### src/rtl/mux_pipe_n.sv
// mux_pipe_n: N-input, WIDTH-bit multiplexer with a registered output stage,
// valid/ready handshakes on both sides and a one-entry skid buffer.
//
// The select is decoded combinationally on the input side. The chosen word
// then enters a two-entry pipe made of the output register (O) and a skid
// register (S). S only fills when O is held by backpressure. Because of S,
// in_ready can be a pure function of state and still sustain one word per
// cycle.
//
// Ports:
//   clk        clock, rising edge
//   rst        asynchronous, active-high reset
//   in_bus     packed inputs; input i is in_bus[i*WIDTH +: WIDTH]
//   sel        input index, sampled together with in_valid
//   in_valid   upstream offers an (in_bus, sel) pair
//   in_ready   block can accept a pair this cycle (registered)
//   out        selected data, registered
//   out_err    word on out came from an out-of-range select
//   out_valid  out/out_err hold a valid word
//   out_ready  downstream takes the word this cycle
module mux_pipe_n #(
    parameter int WIDTH  = 16,
    parameter int NUM_IN = 4,
    parameter int SEL_W  = 2
) (
    input  logic                    clk,
    input  logic                    rst,
    input  logic [NUM_IN*WIDTH-1:0] in_bus,
    input  logic [SEL_W-1:0]        sel,
    input  logic                    in_valid,
    output logic                    in_ready,
    output logic [WIDTH-1:0]        out,
    output logic                    out_err,
    output logic                    out_valid,
    input  logic                    out_ready
);

    generate
        if (NUM_IN < 2 || (1 << SEL_W) < NUM_IN) begin : g_param_check
            $error("mux_pipe_n: need NUM_IN >= 2 and 2**SEL_W >= NUM_IN");
        end
    endgenerate

    // Unpack the bus into one word per input.
    logic [WIDTH-1:0] in_words [NUM_IN];

    genvar gi;
    generate
        for (gi = 0; gi < NUM_IN; gi++) begin : g_split
            assign in_words[gi] = in_bus[gi*WIDTH +: WIDTH];
        end
    endgenerate

    // Select decode. An out-of-range select yields zero data and err=1; the
    // explicit compare against every legal index means no modulo aliasing.
    logic [WIDTH-1:0] sel_data;
    logic             sel_err;

    always_comb begin
        sel_data = '0;
        sel_err  = 1'b1;
        for (int i = 0; i < NUM_IN; i++) begin
            if (int'(sel) == i) begin
                sel_data = in_words[i];
                sel_err  = 1'b0;
            end
        end
    end

    // Output register O and skid register S.
    logic [WIDTH-1:0] o_data_reg;
    logic             o_err_reg;
    logic             o_valid_reg;
    logic [WIDTH-1:0] s_data_reg;
    logic             s_err_reg;
    logic             s_valid_reg;

    logic in_xfer;
    logic out_xfer;
    logic o_free;

    assign in_ready = !s_valid_reg;
    assign in_xfer  = in_valid && !s_valid_reg;
    assign out_xfer = o_valid_reg && out_ready;
    // O may take a new word when it is empty or its word leaves this edge.
    assign o_free   = !o_valid_reg || out_xfer;

    always_ff @(posedge clk or posedge rst) begin
        if (rst) begin
            o_data_reg  <= '0;
            o_err_reg   <= 1'b0;
            o_valid_reg <= 1'b0;
            s_data_reg  <= '0;
            s_err_reg   <= 1'b0;
            s_valid_reg <= 1'b0;
        end else if (o_free) begin
            if (s_valid_reg) begin
                // Oldest word moves from S to O. in_ready is low here, so
                // no input transfer can happen and S simply drains.
                o_data_reg  <= s_data_reg;
                o_err_reg   <= s_err_reg;
                o_valid_reg <= 1'b1;
                s_valid_reg <= 1'b0;
            end else begin
                o_valid_reg <= in_xfer;
                // Data only updates on a load so out keeps its last value
                // while the pipe is empty.
                if (in_xfer) begin
                    o_data_reg <= sel_data;
                    o_err_reg  <= sel_err;
                end
            end
        end else if (in_xfer) begin
            // O is stalled; park the incoming word in S.
            s_data_reg  <= sel_data;
            s_err_reg   <= sel_err;
            s_valid_reg <= 1'b1;
        end
    end

    assign out       = o_data_reg;
    assign out_err   = o_err_reg;
    assign out_valid = o_valid_reg;

endmodule
### config.mk
export PLATFORM = asap7
export DESIGN_NAME = mux_pipe_n
export DESIGN_NICKNAME = d
export VERILOG_FILES = /design/src/rtl/mux_pipe_n.sv
export SDC_FILE = /design/constraint.sdc
export NUM_CORES = 1
export LEC_CHECK = 0
export BUFFER_PORTS_ARGS = -buffer_cell BUFx3_ASAP7_75t_R
export CORE_MARGIN = 1.2
export CORE_UTILIZATION = 45
export CORNER = TC
export DETAILED_ROUTE_END_ITERATION = 10
export PLACE_DENSITY = 0.72
export REMOVE_ABC_BUFFERS = 1
export SLEW_MARGIN = 20
export SYNTH_ARGS = -nofsm -noshare
export SYNTH_HDL_FRONTEND = slang
export SYNTH_SLANG_ARGS = --single-unit
### constraint.sdc
# times in ps, capacitances in fF
create_clock -name clk -period 270 [get_ports clk]
set_clock_uncertainty 5 [all_clocks]
set_input_delay 27 -clock clk [delete_from_list [all_inputs] [get_ports clk]]
set_output_delay 27 -clock clk [all_outputs]
set_load 2 [all_outputs]
==> impl_metrics.yaml, run 1 <==
sta:
  final-max-slew-violation-count: 0
  fin_crit_sh: 0.952
  min_period_ps: 257
  rsz0062_at_grt: "false"
  worst_pin_slew_ps: 111
  hold_viol: 0
  setup_viol: 0
  relSlewSlack: 0.652
  hold-worst-slack_ps: 7.62
  setup-tns-final_ps: 0
  timing.fmax_mhz: 3890
synth:
  synth_commonest_cells: "INVx1, OA211x2, DFFASRHQNx1"
  netlist_instances: 275
  yosys_most_used_dff: "DFFASRHQNx1"
  yosys.area.top_type: "DFFASRHQNx1"
  syn_area_sq_um: 34.4
  yosys_warnings: 1
  synth-seq-cells: 34
  syn_avg_cell_area_sq_um: 0.125
  synth_seq_area_share: 0.375
  synthTopCellsByArea: "DFFASRHQNx1, OA211x2, NAND2x1"
  ys_types: 17
  synthArstFlopShare: 1.00
  yosysMostFrequentCell: "INVx1"
  synth_top_area_frac: 0.375
setup_path:
  cp_max_fo: 19
  required_ps: 300
  regToRegSetupSlack_ps: 13
  worstSetupEndpointType: "flip-flop"
  critPathSlowestCell: "DFFASRHQNx1"
  critPathLaunchType: "flip-flop"
  worst_path_largest_cell_delay_ps: 77
  crit_chain: "INVx1 > OR3x1 > BUFx3 > OA21x2"
  ff2ff_path_depth: 4
  worstSetupPathType: "reg2reg"
  arrival_ps: 287
  r2r_end: "out[10]$_DFFE_PP0P_"
  r2r-start: "s_valid_reg$_DFFE_PP0P_"
power:
  p_leak_nw: 32.1
  clockPowerShare: 0.200
  netSwitchingFraction: 0.322
  pwr-share-seq: 0.413
  internal_power_w: 0.000337
  power.switching_w: 0.000160
  power_density_nw_per_um2: 11100
  ir_worst_vdd_mv: 2.60
  p_comb_frac: 0.388
hold_path:
  hp-start: "in_valid"
  hold_depth: 3
  min_to: "s_valid_reg$_DFFE_PP0P_"
  hp-class: "in2reg"
layout:
  layout-drive-gt1-share: 0.438
  antenna-diode-count: 0
  area_growth_syn_to_layout_pct: 30.3
  nNetsFinal: 462
  fill_cells: 444
  post-route-cell-area_sq_um: 44.7
  final_cells: 455
  seq_area_sq_um: 12.9
  multi_input_area_sq_um: 16.8
floorplan:
  dieArea_sq_um: 124
  die_width_um: 11.1
  core-area_sq_um: 72.8
  rows: 31
  initial_core_util: 0.472
  die_h_um: 11.1
  io_pins: 89
grt:
  grt_max_degree: 35
  grt_pass1_vias: 2534
  grt_overflow: 0
  grtUsageTotal: 0.0710
  grt_pass1_wl_um: 1140
placement:
  io_buffers: 87
  dp_cells: 445
  routabilityCongestion: 0.527
  hpwl_um: 551
  placed_area_sq_um: 43.8
outcome:
  status: "finished, final reports clean"
clocking:
  cts_root_buf: "BUFx2"
  clkLatencyLatePin_ps: 52
  cts_resized: 0
  htreeDepth: 2
  clock_sinks: 34
  cts_tree: "done"
  cts_buffer_depth: 2
  clk_pin_slew_worst_paths_ps: 31
  cts_buffers: 5
run:
  maxCapViolCount: 0
drt:
  firstDrtPassIters: 3
  vias_per_cell: 5.99
  wl_per_cell_um: 1.56
  route.vias.total: 2724
  drc: 0
  routed_wl_um: 710
  dr.first_iter.drc_count: 72
  postRouteAntennaNets: 0
==> area by class of cell <==
class,count,area share
multi-input cells,166,0.376
flip-flops and latches,34,0.288
repair buffers,97,0.192
inverters,53,0.0518
well taps,62,0.0404
tie cells,35,0.0342
clock buffers,8,0.0182
==> power by group through the flow <==
stage / combinational, W / clock, W / sequential (W)
6_report: 0.000192 / 0.0000991 / 0.000205
2_1_floorplan: 0.000121 / 0 / 0.000206
4_1_cts: 0.000194 / 0.0000991 / 0.000205
5_1_grt: 0.000203 / 0.000104 / 0.000207
3_5_place_dp: 0.000193 / 0 / 0.000209
3_3_place_gp: 0.000191 / 0 / 0.000209
==> cells in the final DEF (no fill, tap or decap), drive strengths merged <==
master,instances
OA21,17
OA211,48
TIEHI,34
BUF,105
OR3,2
NAND2,32
DFFASRHQN,34
AOI21,16
AND3,1
AO21,17
INV,53
NOR2,33
TIELO,1
==> cells by family (layout without fill, tap and decap cells) <==
kind of cell,Yosys count,after routing,synth area share
AO/OA/AOI/OAI,98,98,0.311
AND/OR/NAND/NOR,68,68,0.178
flip-flops,34,34,0.375
other,2,35,0.00255
buffers and inverters,73,158,0.133
==> how the worst max path moves through the flow <==
stage | start | to | slack, ps | cells past startpoint
global route | s_valid_reg$_DFFE_PP0P_ | out[10]$_DFFE_PP0P_ | 9 | 4
detailed placement | s_valid_reg$_DFFE_PP0P_ | out[4]$_DFFE_PP0P_ | 26 | 4
floorplan | out_valid$_DFFE_PP0P_ | out[0]$_DFFE_PP0P_ | -9 | 4
CTS | s_valid_reg$_DFFE_PP0P_ | out[10]$_DFFE_PP0P_ | 18 | 4
global placement | s_valid_reg$_DFFE_PP0P_ | out[4]$_DFFE_PP0P_ | 31 | 4
finish | s_valid_reg$_DFFE_PP0P_ | out[10]$_DFFE_PP0P_ | 13 | 4
==> per-stage QoR <==
step                      worst slack [ps]  utilization  total power, W
after floorplan                      -9.09            -        0.000327
after global placement                30.8        0.602        0.000399
after detailed placement              25.8        0.602        0.000402
after CTS                             18.2        0.615        0.000498
after global routing                  8.65        0.615        0.000514
final                                 12.9        0.615        0.000496
==> routing by layer <==
metal  vias up  wire [um]  track usage
M1        1097          -            -
M2        1401        260        0.152
M3         177        315        0.125
M4          49         77       0.0357
M5           0         57       0.0387
M6           0          0            0
M7           -          0            0
==> worst max-delay path, delay by kind of cell, from the launching register on <==
| family | cells | cell delay (ps) |
|---|---|---|
| AND/OR/NAND/NOR | 1 | 29 |
| flip-flops | 1 | 77 |
| buffers and inverters | 2 | 93 |
| AO/OA/AOI/OAI | 1 | 29 |
==> timing repair <==
item                                   in CTS  in global routing
setup buffers                               0                  0
hold buffers                                2                  0
endpoints found under the hold margin       4                  0
(Power assumes the default switching activity.)
==> inputs of run 2 (changes only) <==
--- a/config.mk
+++ b/config.mk
@@ -11,6 +11,7 @@
 export CORNER = TC
 export DETAILED_ROUTE_END_ITERATION = 10
 export PLACE_DENSITY = 0.72
+export RECOVER_POWER = 50
 export REMOVE_ABC_BUFFERS = 1
 export SLEW_MARGIN = 20
 export SYNTH_ARGS = -nofsm -noshare
==> run 2 against run 1 <==
Compared with the run above: clock-buffer cell count did not move; final cell count did not move; sequential power barely moved; core utilization fell by 0.16 points; first-iteration DRC count did not move; final area fell by 0.26%; sequential cell count did not move; critical path depth did not move; largest cell class unchanged; critical endpoint unchanged; register-to-register slack barely moved; clock power barely moved.
==> impl_metrics.yaml, run 2 (synthesized netlist as in run 1, its figures left out) <==
drt:
  route.vias.total: 2726
  routed_wl_um: 710
  drc: 0
  vias_per_cell: 5.99
  postRouteAntennaNets: 0
  firstDrtPassIters: 3
  wl_per_cell_um: 1.56
  dr.first_iter.drc_count: 72
sta:
  worst_pin_slew_ps: 152
  relSlewSlack: 0.525
  min_period_ps: 257
  setup_viol: 0
  setup_ws_ps: 12.9
  hold-worst-slack_ps: 7.62
  rsz0062_at_grt: "false"
  hold_viol: 0
  final-max-slew-violation-count: 0
  fin_crit_sh: 0.952
  timing.fmax_mhz: 3890
floorplan:
  rows: 31
  initial_core_util: 0.472
  die_width_um: 11.1
  die_h_um: 11.1
  dieArea_sq_um: 124
  core-area_sq_um: 72.8
  io_pins: 89
setup_path:
  worstSetupPathType: "reg2reg"
  r2r-start: "s_valid_reg$_DFFE_PP0P_"
  worstSetupEndpointType: "flip-flop"
  critPathLaunch: "s_valid_reg$_DFFE_PP0P_"
  arrival_ps: 287
  critPathLaunchType: "flip-flop"
  critPathSlowestCell: "DFFASRHQNx1"
  worst_path_largest_cell_delay_ps: 77
  crit_chain: "INVx1 > OR3x1 > BUFx3 > OA21x2"
  path_buf_inv: 2
  cp_top_family: "buffers and inverters"
  required_ps: 300
  cp_max_fo: 19
placement:
  hpwl_um: 551
  io_buffers: 87
  place_ws_ps: 25.8
  routabilityCongestion: 0.527
grt:
  grtUsageTotal: 0.0710
  grt_max_degree: 35
  grt_overflow: 0
  grt_pass1_wl_um: 1140
  grt_pass1_vias: 2534
clocking:
  clk_pin_slew_worst_paths_ps: 31
  cts_root_buf: "BUFx2"
  cts_buffer_depth: 2
  cts_tree: "done"
  cts_buffers: 5
  postCtsSetupBuffers: 0
  clkLatencyLatePin_ps: 52
  clock_sinks: 34
  htreeDepth: 2
layout:
  final_common_cell: "BUFx3"
  antenna-diode-count: 0
  layout-drive-gt1-share: 0.438
  area_growth_syn_to_layout_pct: 29.9
  final_cell_mix: "BUFx3, INVx1, OA211x2"
  nNetsFinal: 462
hold_path:
  hp-start: "in_valid"
  hp-class: "in2reg"
power:
  power_density_nw_per_um2: 11100
  p_total_w: 0.000493
  ir_worst_vdd_mv: 2.60
  p_leak_nw: 31.8
outcome:
  status: "finished, final reports clean"
run:
  maxCapViolCount: 0
run 2: metal layers:
layer	GRT usage	vias up	routed length, um
M1	-	1097	-
M2	0.152	1403	263
M3	0.125	177	314
M4	0.0357	49	74
M5	0.0387	0	57
M6	0	0	0
M7	0	-	0
run 2: final timing paths:
check	cells past startpoint	slack (ps)	endpoint
setup / recovery	4	13	out[10]$_DFFE_PP0P_
hold / removal	3	8	s_valid_reg$_DFFE_PP0P_
setup reg to reg	4	13	out[10]$_DFFE_PP0P_
hold reg to reg	2	65	out[14]$_DFFE_PP0P_
max in group asynchronous	4	192	s_data_reg[2]$_DFFE_PP0P_
min in group asynchronous	4	29	s_data_reg[14]$_DFFE_PP0P_
run 2: area by class of cell:
cell class | instances | area, sq um
Clock buffer | 8 | 0.816
Fill cell | 448 | 28.1
Inverter | 53 | 2.32
Multi-Input combinational cell | 166 | 16.8
Sequential cell | 34 | 12.9
Tap cell | 62 | 1.81
Tie cell | 35 | 1.53
Timing Repair Buffer | 97 | 8.46
run 2: stage by stage:
step,util,std cells,TNS (ps),area [sq um]
global route,0.613,455,0,44.6
CTS,0.615,455,0,44.7
global placement,0.602,445,0,43.8
detailed placement,0.602,445,0,43.8
floorplan,-,288,-145,33.5
finish,0.613,455,0,44.6
run 2: what timing repair did:
action	CTS	global route
hold buffers	2	0
resized for setup	0	0
setup endpoints to repair	0	0
endpoints found under the hold margin	4	0
run 2: worst min-delay path: cells and delay by family:
family	cells	cell delay, ps
AO/OA/AOI/OAI	1	23
buffers and inverters	2	34
run 2: power breakdown:
part | internal [W] | total [W] | switching [W]
Sequential | 0.000178 | 0.000205 | 0.0000265
Clock | 0.0000501 | 0.0000991 | 0.0000489
Combinational | 0.000106 | 0.000190 | 0.0000839
Total | 0.000334 | 0.000493 | 0.000159
